[src/rtl/uart_tx_fifo.sv]
// UART transmit path: 2**FIFO_WIDTH byte FIFO, baud divider and frame serializer (8N1).
// Optional even-parity bit (8E1) is compiled in with `define UART_TX_PARITY_EN.
module uart_tx_fifo #(
  parameter int DATA_BITS    = 8,
  parameter int FIFO_WIDTH   = 4,
  parameter int CLKS_PER_BIT = 16
) (
  input  logic                 clk,
  input  logic                 rst,
  input  logic [DATA_BITS-1:0] Tx_Data,
  input  logic                 Load_Data,
  input  logic                 BIST_Mode,
  output logic                 Tx,
  output logic                 Tx_Busy,
  output logic                 FIFO_Empty,
  output logic                 FIFO_Full,
  output logic                 FIFO_Overflow,
  output logic [FIFO_WIDTH:0]  FIFO_Count
);
  localparam int DEPTH  = 1 << FIFO_WIDTH;
  localparam int BAUD_W = $clog2(CLKS_PER_BIT);
  localparam int BIT_W  = $clog2(DATA_BITS) + 1;
  localparam logic [BAUD_W-1:0]     BAUD_LAST = BAUD_W'(CLKS_PER_BIT - 1);
  localparam logic [BAUD_W-1:0]     BAUD_ONE  = BAUD_W'(1);
  localparam logic [BIT_W-1:0]      BIT_LAST  = BIT_W'(DATA_BITS - 1);
  localparam logic [BIT_W-1:0]      BIT_ONE   = BIT_W'(1);
  localparam logic [FIFO_WIDTH:0]   CNT_FULL  = (FIFO_WIDTH + 1)'(DEPTH);
  localparam logic [FIFO_WIDTH:0]   CNT_ONE   = (FIFO_WIDTH + 1)'(1);
  localparam logic [FIFO_WIDTH-1:0] PTR_ONE   = FIFO_WIDTH'(1);

`ifdef UART_TX_PARITY_EN
  typedef enum logic [2:0] {S_IDLE, S_START, S_DATA, S_PARITY, S_STOP} state_t;
`else
  typedef enum logic [1:0] {S_IDLE, S_START, S_DATA, S_STOP} state_t;
`endif

  state_t                 state_q, state_d;
  logic [BAUD_W-1:0]      baud_q, baud_d;
  logic [BIT_W-1:0]       bit_q, bit_d;
  logic [DATA_BITS-1:0]   shift_q, shift_d;
  logic [FIFO_WIDTH-1:0]  wr_ptr_q, wr_ptr_d;
  logic [FIFO_WIDTH-1:0]  rd_ptr_q, rd_ptr_d;
  logic [FIFO_WIDTH:0]    count_q, count_d;
  logic                   empty_q, empty_d;
  logic                   full_q, full_d;
  logic                   ovf_q, ovf_d;
  logic                   tx_q, tx_d;
  logic                   busy_q, busy_d;
`ifdef UART_TX_PARITY_EN
  logic                   parity_q, parity_d;
`endif

  logic [DATA_BITS-1:0]   mem_q [DEPTH];
  logic                   pop;
  logic                   wr_req;
  logic                   wr_accept;
  logic                   baud_last;

  assign baud_last = (baud_q == BAUD_LAST);
  assign wr_req    = Load_Data && !BIST_Mode;

  always_comb begin
    state_d  = state_q;
    baud_d   = baud_q;
    bit_d    = bit_q;
    shift_d  = shift_q;
    rd_ptr_d = rd_ptr_q;
    pop      = 1'b0;
`ifdef UART_TX_PARITY_EN
    parity_d = parity_q;
`endif

    case (state_q)
      S_IDLE: begin
        if (!empty_q && !BIST_Mode) begin
          pop     = 1'b1;
          state_d = S_START;
          baud_d  = '0;
        end
      end
      S_START: begin
        if (baud_last) begin
          state_d = S_DATA;
          baud_d  = '0;
          bit_d   = '0;
        end else begin
          baud_d = baud_q + BAUD_ONE;
        end
      end
      S_DATA: begin
        if (baud_last) begin
          baud_d  = '0;
          shift_d = shift_q >> 1;
          if (bit_q == BIT_LAST) begin
`ifdef UART_TX_PARITY_EN
            state_d = S_PARITY;
`else
            state_d = S_STOP;
`endif
          end else begin
            bit_d = bit_q + BIT_ONE;
          end
        end else begin
          baud_d = baud_q + BAUD_ONE;
        end
      end
`ifdef UART_TX_PARITY_EN
      S_PARITY: begin
        if (baud_last) begin
          state_d = S_STOP;
          baud_d  = '0;
        end else begin
          baud_d = baud_q + BAUD_ONE;
        end
      end
`endif
      S_STOP: begin
        if (baud_last) begin
          baud_d = '0;
          // Popping here chains the next start bit directly onto this stop bit.
          if (!empty_q && !BIST_Mode) begin
            pop     = 1'b1;
            state_d = S_START;
          end else begin
            state_d = S_IDLE;
          end
        end else begin
          baud_d = baud_q + BAUD_ONE;
        end
      end
      default: state_d = S_IDLE;
    endcase

    if (pop) begin
      shift_d  = mem_q[rd_ptr_q];
      rd_ptr_d = rd_ptr_q + PTR_ONE;
`ifdef UART_TX_PARITY_EN
      parity_d = ^mem_q[rd_ptr_q];
`endif
    end
  end

  // A simultaneous pop frees a slot, so a write into a full FIFO still lands.
  always_comb begin
    wr_accept = wr_req && (!full_q || pop);
    wr_ptr_d  = wr_accept ? (wr_ptr_q + PTR_ONE) : wr_ptr_q;
    count_d   = count_q;
    if (wr_accept && !pop) begin
      count_d = count_q + CNT_ONE;
    end else if (!wr_accept && pop) begin
      count_d = count_q - CNT_ONE;
    end
    empty_d = (count_d == '0);
    full_d  = (count_d == CNT_FULL);
    ovf_d   = ovf_q;
    if (pop) begin
      ovf_d = 1'b0;
    end else if (wr_req && !wr_accept) begin
      ovf_d = 1'b1;
    end
  end

  // Line level and busy are derived from the next state so both come straight from flops.
  always_comb begin
    tx_d   = 1'b1;
    busy_d = (state_d != S_IDLE);
    case (state_d)
      S_START:  tx_d = 1'b0;
      S_DATA:   tx_d = shift_d[0];
`ifdef UART_TX_PARITY_EN
      S_PARITY: tx_d = parity_d;
`endif
      default:  tx_d = 1'b1;
    endcase
  end

  always_ff @(posedge clk) begin
    if (wr_accept) begin
      mem_q[wr_ptr_q] <= Tx_Data;
    end
  end

  always_ff @(posedge clk or negedge rst) begin
    if (!rst) begin
      state_q  <= S_IDLE;
      baud_q   <= '0;
      bit_q    <= '0;
      shift_q  <= '0;
      wr_ptr_q <= '0;
      rd_ptr_q <= '0;
      count_q  <= '0;
      empty_q  <= 1'b1;
      full_q   <= 1'b0;
      ovf_q    <= 1'b0;
      tx_q     <= 1'b1;
      busy_q   <= 1'b0;
`ifdef UART_TX_PARITY_EN
      parity_q <= 1'b0;
`endif
    end else begin
      state_q  <= state_d;
      baud_q   <= baud_d;
      bit_q    <= bit_d;
      shift_q  <= shift_d;
      wr_ptr_q <= wr_ptr_d;
      rd_ptr_q <= rd_ptr_d;
      count_q  <= count_d;
      empty_q  <= empty_d;
      full_q   <= full_d;
      ovf_q    <= ovf_d;
      tx_q     <= tx_d;
      busy_q   <= busy_d;
`ifdef UART_TX_PARITY_EN
      parity_q <= parity_d;
`endif
    end
  end

  assign Tx            = tx_q;
  assign Tx_Busy       = busy_q;
  assign FIFO_Empty    = empty_q;
  assign FIFO_Full     = full_q;
  assign FIFO_Overflow = ovf_q;
  assign FIFO_Count    = count_q;

endmodule
[config.mk]
export PLATFORM = ihp-sg13g2
export DESIGN_NAME = uart_tx_fifo
export DESIGN_NICKNAME = d
export VERILOG_FILES = /design/src/rtl/uart_tx_fifo.sv
export SDC_FILE = /design/constraint.sdc
export NUM_CORES = 1
export LEC_CHECK = 0
export BUFFER_PORTS_ARGS = -buffer_cell sg13g2_buf_2
export CAP_MARGIN = 20
export CELL_PAD_IN_SITES_DETAIL_PLACEMENT = 1
export CELL_PAD_IN_SITES_GLOBAL_PLACEMENT = 2
export CORE_UTILIZATION = 25
export DETAILED_ROUTE_END_ITERATION = 12
export PLACE_DENSITY_LB_ADDON = 0.2
export SLEW_MARGIN = 20
export SYNTH_ARGS = -nofsm -noshare
export SYNTH_HDL_FRONTEND = slang
export SYNTH_SLANG_ARGS = --single-unit
[constraint.sdc]
create_clock -name clk -period 4.36 [get_ports clk]
set_clock_uncertainty 0.2 [all_clocks]
set_input_delay 0.872 -clock clk [delete_from_list [all_inputs] [get_ports clk]]
set_output_delay 0.872 -clock clk [all_outputs]
set_load 0.005 [all_outputs]
# Yosys cells after proc, flatten, opt, wreduce, memory -nomap -nowiden
# Memories as Yosys holds them, arrays and structs flattened.
# Index checks and enable logic that the tools add are counted.
[totals]
n_memories = 1
ram_bits = 128
output_inout_bits = 10
word_cells = 81
ff_bits = 36
[op_classes]
n_reduce_logical = 22
addsub = 6
n_mux = 27
n_eq_ne = 12
[mem_list]
columns = ["name", "depth", "word_bits", "rd", "rd_ports_with_merged_regs", "write_ports", "line_no", "source"]
rows = [
  ["mem_q", 16, 8, 1, 0, 1, "53", "logic [DATA_BITS-1:0] mem_q [DEPTH];"],
]
[op_table]
columns = ["operator", "n"]
rows = [
  ["$mux W8", 3],
  ["$mux W4", 5],
  ["$add A4 B1 Y4 const B", 4],
  ["$pmux W4 S2", 2],
  ["$mux W2", 5],
  ["$mux W5", 2],
  ["$reduce_bool A2 Y1", 5],
  ["$ne A2 B2 Y1 const B", 4],
  ["$pmux W2 S4", 1],
  ["$mux W1", 7],
  ["$eq A2 B2 Y1 const B", 3],
  ["$logic_and A1 B1 Y1", 6],
  ["$add A5 B1 Y5 const B", 1],
  ["$eq A5 B5 Y1 const B", 1],
  ["$logic_not A1 Y1", 5],
  ["$logic_not A5 Y1", 1],
  ["$sub A5 B1 Y5 const B", 1],
  ["$eq A2 B1 Y1 const B", 2],
  ["$eq A4 B3 Y1 const B", 1],
  ["$eq A4 B4 Y1 const B", 1],
  ["$pmux W1 S2", 2],
  ["$reduce_and A4 Y1", 1],
  ["$reduce_or A3 Y1", 1],
  ["$logic_not A2 Y1", 1],
  ["2 further kinds", 2],
]

# Depth between registers and ports, before layout
# Gate-level depths: netlist of run 1.
[depth]
word_depth = 12
depth_mapped = 9

# Least setup slack after synthesis of run 1
# No wires, ideal clock.
[synth_path]
path_type = "input -> register"
from = "input port BIST_Mode"
to = "memory mem_q[13][7]"
cell_stages = 7
required_time_ns = 4.042
n_path_buf = 2
slack_ns = 2.383
t_arrival_ns = 1.659
cell_sequence = "nor2_1 -> nand2_2 -> a21oi_2 -> buf_4 -> nand4_1 -> buf_4 -> mux2_1"
[synth_via]
elab_chain_len = 9
elab_cells_between_ends = 10
[synth_rtl]
columns = ["element", "line_no", "source"]
rows = [
  ["start: declaration", "12", "input logic BIST_Mode,"],
  ["$logic_not A1 Y1 (*)", "60, 75, 121", ""],
  ["$logic_and A1 B1 Y1", "75, 121", ""],
  ["$mux W1", "75, 121", ""],
  ["$mux W1", "118", "if (baud_last) begin"],
  ["$pmux W1 S2", "73", "case (state_q)"],
  ["$logic_or A1 B1 Y1", "145", "wr_accept = wr_req && (!full_q || pop);"],
  ["$logic_and A1 B1 Y1 (*)", "145", ""],
  ["$mux W1 (*)", "178", "if (wr_accept) begin"],
  ["$mux W1 (implied by the code) (*)", "179", "mem_q[wr_ptr_q] <= Tx_Data;"],
  ["end: declaration", "53", ""],
]
# Every way passes the cells marked *; elsewhere a longest branch is shown, timed or not.

# Final worst setup path of run 1
[layout_path]
from = "input port BIST_Mode"
to = "memory mem_q[2][1]"
# Same word-level chain as after synthesis.

==> metrics.txt, run 1 <==
# TYPE chip_impl_metric gauge
chip_impl_metric{name="drv_fanout",unit=""} 1
chip_impl_metric{name="synth_seq_area_share",unit="%"} 57.2
chip_impl_metric{name="int_power",unit="uW"} 4830
chip_impl_metric{name="num_tap_cells",unit=""} 0
chip_impl_metric{name="post_synth_instance_area",unit="um^2"} 14000
chip_impl_metric{name="ctsResizeCount",unit=""} 0
chip_impl_metric{name="place_hpwl",unit="um"} 19600
chip_impl_metric{name="numPlacedInstances",unit=""} 709
chip_impl_info{name="r2r-start",value="baud_q[3]"} 1
chip_impl_info{name="hold_end",value="FIFO_Overflow"} 1
chip_impl_info{name="violated_checks",value="fanout limit"} 1
chip_impl_metric{name="finalWorstSetupSlack",unit="ns"} 1.81
chip_impl_metric{name="cts.sink_count",unit=""} 164
chip_impl_info{name="worstSetupEndpointType",value="flip-flop"} 1
chip_impl_info{name="worst_r2r_endpoint",value="mem_q[2][1]"} 1
chip_impl_metric{name="power_density",unit="nW/um^2"} 373
chip_impl_metric{name="io-pin-count",unit=""} 22
chip_impl_metric{name="die_h",unit="um"} 272
chip_impl_metric{name="grt_antenna_before_repair",unit=""} 0
chip_impl_info{name="timing.critical_path.cells",value="buf_2 > nor2_1 > nand2_2 > a21oi_2 > buf_1 > nand3_1 > mux2_1"} 1
chip_impl_metric{name="vias",unit=""} 4725
chip_impl_info{name="timing.critical_path.slowest_stage_cell",value="sg13g2_nand3_1"} 1
chip_impl_metric{name="timing.final.hold_violations",unit=""} 0
chip_impl_metric{name="layout_min_cycle_time",unit="ns"} 2.55
chip_impl_info{name="synth_largest_area_cell",value="sg13g2_dfrbpq_1"} 1
chip_impl_info{name="netlist_top_cells_area",value="sg13g2_dfrbpq_1 57%, sg13g2_mux2_1 18%, sg13g2_mux4_1 9.0%"} 1
chip_impl_metric{name="ir_worst_vdd",unit="mV"} 2.23
chip_impl_info{name="synth_ff_type",value="sg13g2_dfrbpq_1"} 1
chip_impl_info{name="cts.root.buffer_cell",value="sg13g2_buf_8"} 1
chip_impl_metric{name="worstRegToRegCells",unit=""} 7
chip_impl_info{name="hp-class",value="flip-flop to flip-flop"} 1
chip_impl_metric{name="syn_area_per_cell",unit="um^2"} 24.7
chip_impl_metric{name="postCtsSetupBuffers",unit=""} 0
chip_impl_metric{name="p_total",unit="uW"} 6160
chip_impl_metric{name="htreeDepth",unit=""} 5
chip_impl_metric{name="finish.utilization",unit="%"} 29.8
chip_impl_metric{name="power_switching_share",unit="%"} 21.6
chip_impl_metric{name="remaining_drc_errors",unit=""} 0
chip_impl_metric{name="area_fraction_in_and_or_nand_and_nor_cells_after_synthesis",unit="%"} 6.10
chip_impl_metric{name="floorplan.die_area",unit="um^2"} 73900
chip_impl_metric{name="final_cells",unit=""} 762
chip_impl_metric{name="critPathRequiredTime",unit="ns"} 4.41
chip_impl_metric{name="timing.max_slew.rel_slack",unit="%"} 67.9
chip_impl_metric{name="max_cap_violations",unit=""} 0
chip_impl_metric{name="route.final.wire_length",unit="um"} 27500
chip_impl_metric{name="insertion_delay",unit="ns"} 0.37
chip_impl_metric{name="synth.mux.area_fraction",unit="%"} 27.2
chip_impl_metric{name="cts_hold_buf",unit=""} 0
chip_impl_metric{name="setup_tns_final",unit="ns"} 0
chip_impl_info{name="synth_most_common_cell",value="sg13g2_dfrbpq_1"} 1
chip_impl_metric{name="reg_clk_slew_reported_paths",unit="ns"} 0.03
chip_impl_metric{name="clk_path_buf_depth",unit=""} 3
chip_impl_metric{name="placeableCoreArea",unit="um^2"} 55500
chip_impl_metric{name="syn2layout_area_growth",unit="%"} 17.7
chip_impl_metric{name="pins_over_slew_limit",unit=""} 0
chip_impl_metric{name="number_of_flip_flops_and_latches_in_the_synthesized_netlist",unit=""} 164
chip_impl_metric{name="globalplace.congestion",unit=""} 0.443
chip_impl_info{name="tritoncts_clock_tree",value="built"} 1
chip_impl_metric{name="ant_nets",unit=""} 0
chip_impl_metric{name="path_buf_inv",unit=""} 2
chip_impl_metric{name="tritoncts.num_buffers",unit=""} 49
chip_impl_metric{name="synth_compound_gate_area_share",unit="%"} 3.86
chip_impl_metric{name="worst_hold_path.num_cells",unit=""} 2
chip_impl_metric{name="buffers_added_on_ports",unit=""} 21
chip_impl_metric{name="grtUsageTotal",unit="%"} 4.99
chip_impl_metric{name="grt_max_degree",unit=""} 17
chip_impl_metric{name="vias_in_the_first_global_route",unit=""} 5312
chip_impl_info{name="worst_hold_startpoint",value="FIFO_Overflow"} 1
chip_impl_metric{name="detail_route.wl_per_cell",unit="um"} 36.0
chip_impl_metric{name="power.static_leakage",unit="uW"} 2.48
chip_impl_metric{name="pwr-share-seq",unit="%"} 52.0
chip_impl_metric{name="placement_rows",unit=""} 62
chip_impl_metric{name="fillCellCount",unit=""} 3757
chip_impl_metric{name="timing.critical_path.arrival",unit="ns"} 2.60
chip_impl_metric{name="dp_worst_setup_slack",unit="ns"} 1.40
chip_impl_metric{name="fraction_of_layout_instances_using_a_drive_strength_above_1",unit="%"} 9.84
chip_impl_metric{name="detail_route.vias_per_cell",unit=""} 6.20
chip_impl_info{name="critPathTopFamily",value="simple AND/OR/NAND/NOR gates"} 1
chip_impl_metric{name="p_clk_share",unit="%"} 26.0
chip_impl_info{name="critical_path_class",value="input port to flip-flop"} 1
chip_impl_metric{name="width_of_the_die",unit="um"} 272
chip_impl_info{name="rsz0062_at_grt",value="false"} 1
chip_impl_metric{name="synth_xor_area_share",unit="%"} 1.55
chip_impl_metric{name="detailed_router_iteration_count_before_antenna_repair",unit=""} 4
chip_impl_metric{name="grt_pass1_wl",unit="um"} 41300
chip_impl_metric{name="effective_utilization_at_floorplan",unit="%"} 25.3
chip_impl_metric{name="tightestPinTransition",unit="ns"} 0.805
chip_impl_metric{name="net-switching-power",unit="uW"} 1330
chip_impl_info{name="largest_family_of_logic_cells_by_synthesized_area",value="multiplexers"} 1
chip_impl_metric{name="overflow",unit=""} 0
chip_impl_metric{name="synth_top_cell_area_share",unit="%"} 57.2
chip_impl_metric{name="timing.critical_path.fanout_max",unit=""} 8
chip_impl_metric{name="diodes",unit=""} 0
chip_impl_metric{name="period_share",unit="%"} 58.5
chip_impl_metric{name="design.final.nets",unit=""} 772
chip_impl_metric{name="unique_cell_type_count_in_the_yosys_netlist",unit=""} 31
chip_impl_info{name="worst_setup_start_kind",value="input port"} 1
chip_impl_metric{name="max_stage_delay",unit="ns"} 0.68
chip_impl_metric{name="syn_inst",unit=""} 568
chip_impl_metric{name="drtIter0Drc",unit=""} 139
chip_impl_info{name="status",value="finished, violations left"} 1
chip_impl_metric{name="power.share.combinational",unit="%"} 22.0
chip_impl_metric{name="setup_viol_count_final",unit=""} 0
chip_impl_info{name="synth_top_cells_by_count",value="164 x sg13g2_dfrbpq_1, 141 x sg13g2_mux2_1, 33 x sg13g2_buf_1, 33 x sg13g2_mux4_1, 26 x sg13g2_a21oi_1"} 1
chip_impl_metric{name="max_freq",unit="MHz"} 392
chip_impl_metric{name="yosys_warnings",unit=""} 1
chip_impl_metric{name="reg2reg_setup_slack",unit="ns"} 1.96
[power by group through the flow]
stage	clock network (uW)	registers, uW	logic [uW]
finish	1600	3200	1350
global placement	0	3210	1360
detailed placement	0	3230	1380
global route	1690	3260	1490
floorplan	0	3080	1120
CTS	1620	3210	1390
[cell families after synthesis]
group | after synthesis
flops | 164
mux | 174
simple gates | 95
buf+inv | 64
xor+xnor | 15
compound gates | 55
other cells | 1
[layer usage]
metal | track usage (%) | vias up | routed length (um)
Metal5 | 0 | - | 0
Metal1 | - | 2479 | -
Metal3 | 8.29 | 26 | 12400
Metal4 | 0 | 0 | 152
Metal2 | 12.0 | 2220 | 15000
[final cells by class]
| type | instances | area [um^2] | area share [%] |
|---|---|---|---|
| clock buffer | 49 | 1500 | 9.11 |
| multi-input combinational | 339 | 5430 | 32.9 |
| clock inverter | 4 | 21.8 | 0.132 |
| inverter | 7 | 38.1 | 0.231 |
| timing repair buffer | 71 | 553 | 3.35 |
| tie | 128 | 929 | 5.63 |
| sequential | 164 | 8030 | 48.7 |
[sequential cells by signal (all words and copies together), names as in the netlist, 2 cells and up]
name and cells:
FIFO_Count 5, baud_q 4, bit_q 4, mem_q 128
rd_ptr_q 4, shift_q 8, state_q 2, wr_ptr_q 4
[tightest hold or removal path: stages (launching register included)]
cell and delay (ns):
sg13g2_dfrbpq_1 0.17, sg13g2_a21oi_1 0.04, sg13g2_nor2_1 0.03
[how the worst max path moves through the flow]
stage / to / start / depth (start not counted) / slack (ns)
after floorplan: mem_q[13][7] / BIST_Mode / 7 / 2.38
after global placement: mem_q[2][2] / BIST_Mode / 7 / 1.44
after detailed placement: mem_q[2][2] / BIST_Mode / 7 / 1.40
after CTS: mem_q[2][2] / BIST_Mode / 7 / 1.80
after global routing: mem_q[2][2] / BIST_Mode / 7 / 1.63
final: mem_q[2][1] / BIST_Mode / 7 / 1.81
[per-stage QoR]
stage / hold WS (ns) / area [um^2]
2_1_floorplan: 0.0693 / 15000
3_3_place_gp: 0.0777 / 15000
3_5_place_dp: 0.0771 / 15000
4_1_cts: 0.0850 / 16500
5_1_grt: 0.118 / 16500
6_report: 0.0821 / 16500
[placed cells by master (no fill, tap or decap)]
cell / count
sg13g2_a21o_1: 2
sg13g2_a21o_2: 1
sg13g2_a21oi_1: 26
sg13g2_a21oi_2: 1
sg13g2_a221oi_1: 2
sg13g2_a22oi_1: 8
sg13g2_and2_1: 3
sg13g2_and3_1: 1
sg13g2_and4_1: 5
sg13g2_buf_1: 50
sg13g2_buf_16: 16
sg13g2_buf_2: 21
sg13g2_buf_8: 33
sg13g2_dfrbpq_1: 164
sg13g2_inv_1: 11
sg13g2_mux2_1: 141
sg13g2_mux4_1: 33
sg13g2_nand2_1: 19
sg13g2_nand2_2: 1
sg13g2_nand2b_1: 11
sg13g2_nand3_1: 16
sg13g2_nand3b_1: 1
sg13g2_nand4_1: 6
sg13g2_nor2_1: 14
sg13g2_nor2_2: 2
sg13g2_nor2b_1: 7
sg13g2_nor3_1: 7
sg13g2_nor4_1: 2
sg13g2_o21ai_1: 15
sg13g2_tiehi: 128
sg13g2_xnor2_1: 12
sg13g2_xor2_1: 3
(Power assumes the default switching activity.)
==> run 2, diff against run 1 <==
==> constraint.sdc (replaced) <==
create_clock -name clk -period 2.6 [get_ports clk]
set_clock_uncertainty 0.2 [all_clocks]
set_input_delay 0.52 -clock clk [delete_from_list [all_inputs] [get_ports clk]]
set_output_delay 0.52 -clock clk [all_outputs]
set_load 0.005 [all_outputs]
==> metrics.txt, run 2 (same netlist as run 1, synthesis figures left out) <==
# TYPE chip_impl_metric gauge
chip_impl_info{name="status",value="finished, violations left"} 1
chip_impl_info{name="violated_checks",value="fanout limit"} 1
chip_impl_info{name="top_register",value="mem_q"} 1
chip_impl_metric{name="tritoncts.num_buffers",unit=""} 49
chip_impl_metric{name="power_density",unit="nW/um^2"} 620
chip_impl_metric{name="detail_route.wl_per_cell",unit="um"} 34.5
chip_impl_metric{name="finalWorstSetupSlack",unit="ns"} 0.514
chip_impl_info{name="worst_r2r_endpoint",value="mem_q[5][7]"} 1
chip_impl_info{name="cts.root.buffer_cell",value="sg13g2_buf_8"} 1
chip_impl_metric{name="max_freq",unit="MHz"} 479
chip_impl_metric{name="drtIter0Drc",unit=""} 106
chip_impl_metric{name="placement_rows",unit=""} 62
chip_impl_info{name="r2r-start",value="baud_q[3]"} 1
chip_impl_metric{name="ctsResizeCount",unit=""} 0
chip_impl_metric{name="route.final.wire_length",unit="um"} 26900
chip_impl_metric{name="cts.sink_count",unit=""} 164
chip_impl_metric{name="effective_utilization_at_floorplan",unit="%"} 25.3
chip_impl_metric{name="max_reg_flops",unit=""} 128
chip_impl_metric{name="reg_clk_slew_reported_paths",unit="ns"} 0.03
chip_impl_metric{name="p_clk_share",unit="%"} 25.9
chip_impl_metric{name="path_buf_inv",unit=""} 2
chip_impl_metric{name="reg2reg_setup_slack",unit="ns"} 0.51
chip_impl_metric{name="drv_fanout",unit=""} 1
chip_impl_metric{name="buffers_added_on_ports",unit=""} 21
chip_impl_metric{name="postCtsSetupBuffers",unit=""} 0
chip_impl_metric{name="int_power",unit="uW"} 8120
chip_impl_metric{name="clk_path_buf_depth",unit=""} 3
chip_impl_metric{name="power_switching_share",unit="%"} 21.5
chip_impl_info{name="timing.critical_path.slowest_stage_cell",value="sg13g2_and4_1"} 1
chip_impl_info{name="tritoncts_clock_tree",value="built"} 1
chip_impl_metric{name="p_total",unit="uW"} 10300
chip_impl_metric{name="grt_antenna_before_repair",unit=""} 0
chip_impl_metric{name="pwr-share-seq",unit="%"} 52.0
chip_impl_metric{name="postLayoutCellArea",unit="um^2"} 16700
chip_impl_info{name="layout_commonest_cell",value="sg13g2_dfrbpq_1"} 1
chip_impl_metric{name="remaining_drc_errors",unit=""} 0
chip_impl_metric{name="net-switching-power",unit="uW"} 2220
chip_impl_metric{name="fraction_of_layout_instances_using_a_drive_strength_above_1",unit="%"} 10.3
chip_impl_metric{name="placeableCoreArea",unit="um^2"} 55500
chip_impl_info{name="hold_end",value="FIFO_Overflow"} 1
chip_impl_metric{name="width_of_the_die",unit="um"} 272
chip_impl_metric{name="syn2layout_area_growth",unit="%"} 18.9
chip_impl_metric{name="max_cap_violations",unit=""} 0
chip_impl_metric{name="ant_nets",unit=""} 0
chip_impl_metric{name="grt_pass1_wl",unit="um"} 41500
chip_impl_metric{name="ir_worst_vdd",unit="mV"} 3.77
chip_impl_metric{name="floorplan.die_area",unit="um^2"} 73900
chip_impl_info{name="mostFrequentLayoutCells",value="164 x sg13g2_dfrbpq_1, 141 x sg13g2_mux2_1, 128 x sg13g2_tiehi, 63 x sg13g2_buf_1, 35 x sg13g2_buf_8"} 1
chip_impl_info{name="worst_path_most_repeated_cell",value="sg13g2_buf_1"} 1
chip_impl_metric{name="max_stage_delay",unit="ns"} 0.27
chip_impl_metric{name="worstRegToRegCells",unit=""} 8
chip_impl_info{name="hp-class",value="flip-flop to flip-flop"} 1
chip_impl_metric{name="pins_over_slew_limit",unit=""} 0
chip_impl_metric{name="globalplace.congestion",unit=""} 0.447
chip_impl_metric{name="vias",unit=""} 4675
chip_impl_metric{name="fillCellCount",unit=""} 3763
chip_impl_info{name="rsz0062_at_grt",value="false"} 1
chip_impl_metric{name="period_share",unit="%"} 80.2
chip_impl_info{name="worst_setup_start_kind",value="flip-flop"} 1
chip_impl_metric{name="detailed_router_iteration_count_before_antenna_repair",unit=""} 4
chip_impl_info{name="critPathTopFamily",value="simple AND/OR/NAND/NOR gates"} 1
chip_impl_metric{name="timing.max_slew.rel_slack",unit="%"} 84.9
chip_impl_metric{name="critPathRequiredTime",unit="ns"} 2.65
chip_impl_metric{name="io-pin-count",unit=""} 22
chip_impl_metric{name="power.static_leakage",unit="uW"} 2.47
chip_impl_metric{name="dpl_cell_area",unit="um^2"} 15200
chip_impl_metric{name="place_hpwl",unit="um"} 20300
chip_impl_metric{name="overflow",unit=""} 0
chip_impl_metric{name="timing.final.hold_violations",unit=""} 0
chip_impl_metric{name="cts_hold_buf",unit=""} 0
chip_impl_metric{name="timing.critical_path.arrival",unit="ns"} 2.14
chip_impl_metric{name="num_tap_cells",unit=""} 0
chip_impl_metric{name="setup_viol_count_final",unit=""} 0
chip_impl_metric{name="detail_route.vias_per_cell",unit=""} 5.99
chip_impl_metric{name="layout_min_cycle_time",unit="ns"} 2.09
chip_impl_metric{name="diodes",unit=""} 0
chip_impl_info{name="critical_path_class",value="flip-flop to flip-flop"} 1
chip_impl_metric{name="timing.critical_path.fanout_max",unit=""} 8
chip_impl_metric{name="vias_in_the_first_global_route",unit=""} 5407
chip_impl_metric{name="worst_hold_path.num_cells",unit=""} 2
chip_impl_info{name="timing.critical_path.cells",value="and4_1 > a21o_2 > nand2_2 > a21oi_2 > buf_1 > nand3_1 > buf_1 > mux2_1"} 1
chip_impl_metric{name="htreeDepth",unit=""} 5
chip_impl_metric{name="insertion_delay",unit="ns"} 0.37
chip_impl_metric{name="setup_tns_final",unit="ns"} 0
chip_impl_metric{name="die_h",unit="um"} 272
chip_impl_metric{name="grt_max_degree",unit=""} 17
chip_impl_metric{name="grtUsageTotal",unit="%"} 4.99
chip_impl_info{name="worst_hold_startpoint",value="FIFO_Overflow"} 1
chip_impl_info{name="worstSetupEndpointType",value="flip-flop"} 1
chip_impl_metric{name="dp_worst_setup_slack",unit="ns"} 0.335
chip_impl_metric{name="power.share.combinational",unit="%"} 22.1
chip_impl_metric{name="tightestPinTransition",unit="ns"} 0.379
chip_impl_metric{name="design.final.nets",unit=""} 790
==> run 2: power groups by stage <==
stage / Sequential [uW] / Combinational [uW] / Clock, uW
2_1_floorplan: 5160 / 1880 / 0
3_3_place_gp: 5400 / 2290 / 0
3_5_place_dp: 5440 / 2320 / 0
4_1_cts: 5410 / 2340 / 2720
5_1_grt: 5490 / 2510 / 2840
6_report: 5380 / 2280 / 2680
==> run 2: worst reg2reg max path: cells and delay by family, from the launching register on <==
kind	cells	stage delay, ns
flip-flops	1	0.23
multiplexers	1	0.18
AND/OR/NAND/NOR	3	0.57
buffers and inverters	2	0.44
AO/OA/AOI/OAI	2	0.35
==> run 2: how the worst max path moves through the flow <==
stage              start           end  cells after the start  slack, ns
6_report       baud_q[3]   mem_q[5][7]                      8       0.51
5_1_grt        baud_q[3]   mem_q[4][7]                      8       0.34
4_1_cts        baud_q[3]   mem_q[4][5]                      8       0.48
3_5_place_dp   BIST_Mode   mem_q[5][7]                      8       0.33
3_3_place_gp   BIST_Mode   mem_q[4][5]                      8       0.40
2_1_floorplan  BIST_Mode  mem_q[13][7]                      7       0.98
==> run 2: stage by stage <==
stage	utilization, %	cells	hold WS [ns]
after floorplan	-	695	0.0693
after global placement	27.3	727	0.0788
after detailed placement	27.3	727	0.0802
after CTS	30.1	780	0.0881
after global routing	30.1	780	0.127
final	30.1	780	0.0841
==> run 2: cell type report <==
| class | instances | area [um^2] | share of cell area, % |
|---|---|---|---|
| Clock buffer | 49 | 1500 | 9.01 |
| Clock inverter | 4 | 21.8 | 0.130 |
| Inverter | 7 | 38.1 | 0.228 |
| Multi-Input combinational cell | 339 | 5430 | 32.6 |
| Sequential cell | 164 | 8030 | 48.1 |
| Tie cell | 128 | 929 | 5.57 |
| Timing Repair Buffer | 89 | 728 | 4.36 |
==> run 2: layer usage <==
layer | share of wire [%] | track usage, % | routed length (um) | up-vias
Metal3 | 45 | 8.31 | 12100 | 2
Metal5 | 0 | 0 | 0 | -
Metal1 | - | - | - | 2520
Metal4 | 0.033 | 0 | 9 | 0
Metal2 | 55 | 12.0 | 14800 | 2153
==> run 3, diff against run 2 <==
==> constraint.sdc (replaced) <==
create_clock -name clk -period 2 [get_ports clk]
set_clock_uncertainty 0.2 [all_clocks]
set_input_delay 0.4 -clock clk [delete_from_list [all_inputs] [get_ports clk]]
set_output_delay 0.4 -clock clk [all_outputs]
set_load 0.005 [all_outputs]
==> metrics.txt, run 3 (same netlist as run 1, synthesis figures left out) <==
# TYPE chip_impl_metric gauge
chip_impl_metric{name="fraction_of_layout_instances_using_a_drive_strength_above_1",unit="%"} 11.7
chip_impl_metric{name="drv_fanout",unit=""} 1
chip_impl_metric{name="period_share",unit="%"} 93.2
chip_impl_metric{name="clk_path_buf_depth",unit=""} 3
chip_impl_metric{name="postCtsSetupBuffers",unit=""} 0
chip_impl_metric{name="grt_max_degree",unit=""} 17
chip_impl_metric{name="drtIter0Drc",unit=""} 100
chip_impl_info{name="cts.root.buffer_cell",value="sg13g2_buf_8"} 1
chip_impl_metric{name="detail_route.vias_per_cell",unit=""} 6.01
chip_impl_metric{name="htreeDepth",unit=""} 5
chip_impl_metric{name="tritoncts.num_buffers",unit=""} 49
chip_impl_metric{name="placeableCoreArea",unit="um^2"} 55500
chip_impl_metric{name="overflow",unit=""} 0
chip_impl_metric{name="timing.final.hold_violations",unit=""} 0
chip_impl_metric{name="width_of_the_die",unit="um"} 272
chip_impl_metric{name="ctsResizeCount",unit=""} 0
chip_impl_metric{name="insertion_delay",unit="ns"} 0.37
chip_impl_info{name="hp-class",value="input port to flip-flop"} 1
chip_impl_metric{name="globalplace.congestion",unit=""} 0.446
chip_impl_metric{name="placement_rows",unit=""} 62
chip_impl_info{name="timing.critical_path.cells",value="nor2_2 > a21o_2 > nand2_2 > a21oi_2 > buf_1 > nand3_1 > buf_1 > mux2_1"} 1
chip_impl_metric{name="power_density",unit="nW/um^2"} 801
chip_impl_info{name="rsz0062_at_grt",value="false"} 1
chip_impl_metric{name="ant_nets",unit=""} 0
chip_impl_info{name="tritoncts_clock_tree",value="built"} 1
chip_impl_metric{name="floorplan.die_area",unit="um^2"} 73900
chip_impl_metric{name="cts_hold_buf",unit=""} 0
chip_impl_metric{name="numPlacedInstances",unit=""} 736
chip_impl_info{name="critical_path_class",value="flip-flop to flip-flop"} 1
chip_impl_metric{name="regArea",unit="um^2"} 8030
chip_impl_metric{name="detail_route.wl_per_cell",unit="um"} 33.8
chip_impl_metric{name="critPathRequiredTime",unit="ns"} 2.04
chip_impl_metric{name="vias_in_the_first_global_route",unit=""} 5490
chip_impl_metric{name="power.static_leakage",unit="uW"} 2.46
chip_impl_metric{name="timing.critical_path.arrival",unit="ns"} 1.91
chip_impl_metric{name="design.final.nets",unit=""} 799
chip_impl_info{name="worst_setup_start_kind",value="flip-flop"} 1
chip_impl_metric{name="tightestPinTransition",unit="ns"} 0.311
chip_impl_metric{name="detailed_router_iteration_count_before_antenna_repair",unit=""} 4
chip_impl_metric{name="vias",unit=""} 4745
chip_impl_metric{name="max_cap_violations",unit=""} 0
chip_impl_metric{name="setup_tns_final",unit="ns"} 0
chip_impl_metric{name="effective_utilization_at_floorplan",unit="%"} 25.3
chip_impl_metric{name="pins_over_slew_limit",unit=""} 0
chip_impl_info{name="top_register",value="mem_q"} 1
chip_impl_metric{name="max_freq",unit="MHz"} 536
chip_impl_metric{name="buffers_added_on_ports",unit=""} 21
chip_impl_metric{name="path_buf_inv",unit=""} 2
chip_impl_info{name="worstSetupEndpointType",value="flip-flop"} 1
chip_impl_metric{name="timing.max_slew.rel_slack",unit="%"} 87.6
chip_impl_metric{name="area_occupied_by_multi_input_gates",unit="um^2"} 5430
chip_impl_info{name="status",value="finished, violations left"} 1
chip_impl_info{name="layout_commonest_cell",value="sg13g2_dfrbpq_1"} 1
chip_impl_metric{name="route.final.wire_length",unit="um"} 26700
chip_impl_metric{name="max_reg_flops",unit=""} 128
chip_impl_metric{name="io-pin-count",unit=""} 22
chip_impl_metric{name="grtUsageTotal",unit="%"} 5.00
chip_impl_info{name="worst_path_most_repeated_cell",value="sg13g2_buf_1"} 1
chip_impl_info{name="mostFrequentLayoutCells",value="164 x sg13g2_dfrbpq_1, 141 x sg13g2_mux2_1, 128 x sg13g2_tiehi, 60 x sg13g2_buf_1"} 1
chip_impl_metric{name="grt_pass1_wl",unit="um"} 41700
chip_impl_metric{name="remaining_drc_errors",unit=""} 0
chip_impl_metric{name="ir_worst_vdd",unit="mV"} 7.48
chip_impl_info{name="timing.critical_path.slowest_stage_cell",value="sg13g2_dfrbpq_1"} 1
chip_impl_metric{name="diodes",unit=""} 0
chip_impl_metric{name="p_total",unit="uW"} 13400
chip_impl_metric{name="place_hpwl",unit="um"} 20100
chip_impl_metric{name="final_cells",unit=""} 789
chip_impl_metric{name="timing.critical_path.fanout_max",unit=""} 8
chip_impl_metric{name="syn2layout_area_growth",unit="%"} 19.5
chip_impl_metric{name="layout_min_cycle_time",unit="ns"} 1.86
chip_impl_metric{name="grt_antenna_before_repair",unit=""} 0
chip_impl_info{name="violated_checks",value="fanout limit"} 1
chip_impl_metric{name="num_tap_cells",unit=""} 0
chip_impl_metric{name="setup_viol_count_final",unit=""} 0
chip_impl_metric{name="reg_clk_slew_reported_paths",unit="ns"} 0.03
chip_impl_metric{name="max_stage_delay",unit="ns"} 0.24
chip_impl_metric{name="die_h",unit="um"} 272
chip_impl_metric{name="fillCellCount",unit=""} 3794
chip_impl_metric{name="cts.sink_count",unit=""} 164
chip_impl_info{name="critPathTopFamily",value="simple AND/OR/NAND/NOR gates"} 1
run 3: cell types whose count changed in the layout (fill, tap and decap cells not counted), sizes merged:
cell	previous run	this run
buf	138	147
run 3: metal layers:
layer	vias up	wire length, um	track usage (%)
Metal1	2537	-	-
Metal2	2194	14500	12.1
Metal3	14	12100	8.24
Metal4	0	106	0
Metal5	-	0	0
run 3: cell type report:
cell class              instances  share of cell area, %
tie cells                     128                   5.54
multi-input cells             339                   32.4
inverters                       7                  0.227
flip-flops and latches        164                   47.9
clock buffers                  49                   8.97
repair buffers                 98                   4.82
clock inverters                 4                  0.130
run 3: metrics by stage:
stage / cell area (um^2) / util, % / hold slack, ns / setup WS (ns)
CTS: 16800 / 30.2 / 0.0409 / 0.123
finish: 16800 / 30.2 / 0.0602 / 0.135
global route: 16800 / 30.2 / 0.0422 / 0.0131
floorplan: 15000 / - / 0.0693 / 0.480
global placement: 15200 / 27.5 / 0.0807 / 0.112
detailed placement: 15200 / 27.5 / 0.0795 / 0.121
run 3: final timing paths:
path,cells past startpoint,end,slack [ns],from
min,2,mem_q[12][0],0.06,Tx_Data[0]
min in group asynchronous,1,FIFO_Count[4],0.09,rst
max reg2reg,8,mem_q[7][5],0.14,state_q[1]
max,8,mem_q[7][5],0.14,state_q[1]
max in group asynchronous,3,shift_q[5],1.08,rst
min reg2reg,2,FIFO_Overflow,0.09,FIFO_Overflow
run 3: worst register-to-register path: stages (launching register included):
cell and delay (ns):
sg13g2_dfrbpq_1 0.24, sg13g2_nor2_2 0.18, sg13g2_a21o_2 0.14, sg13g2_nand2_2 0.06, sg13g2_a21oi_2 0.18, sg13g2_buf_1 0.16, sg13g2_nand3_1 0.18, sg13g2_buf_1 0.22
sg13g2_mux2_1 0.18
run 3: report_power, final:
group          internal, uW  switching, uW
logic                  1820           1190
registers              6360            585
clock network          2380           1090
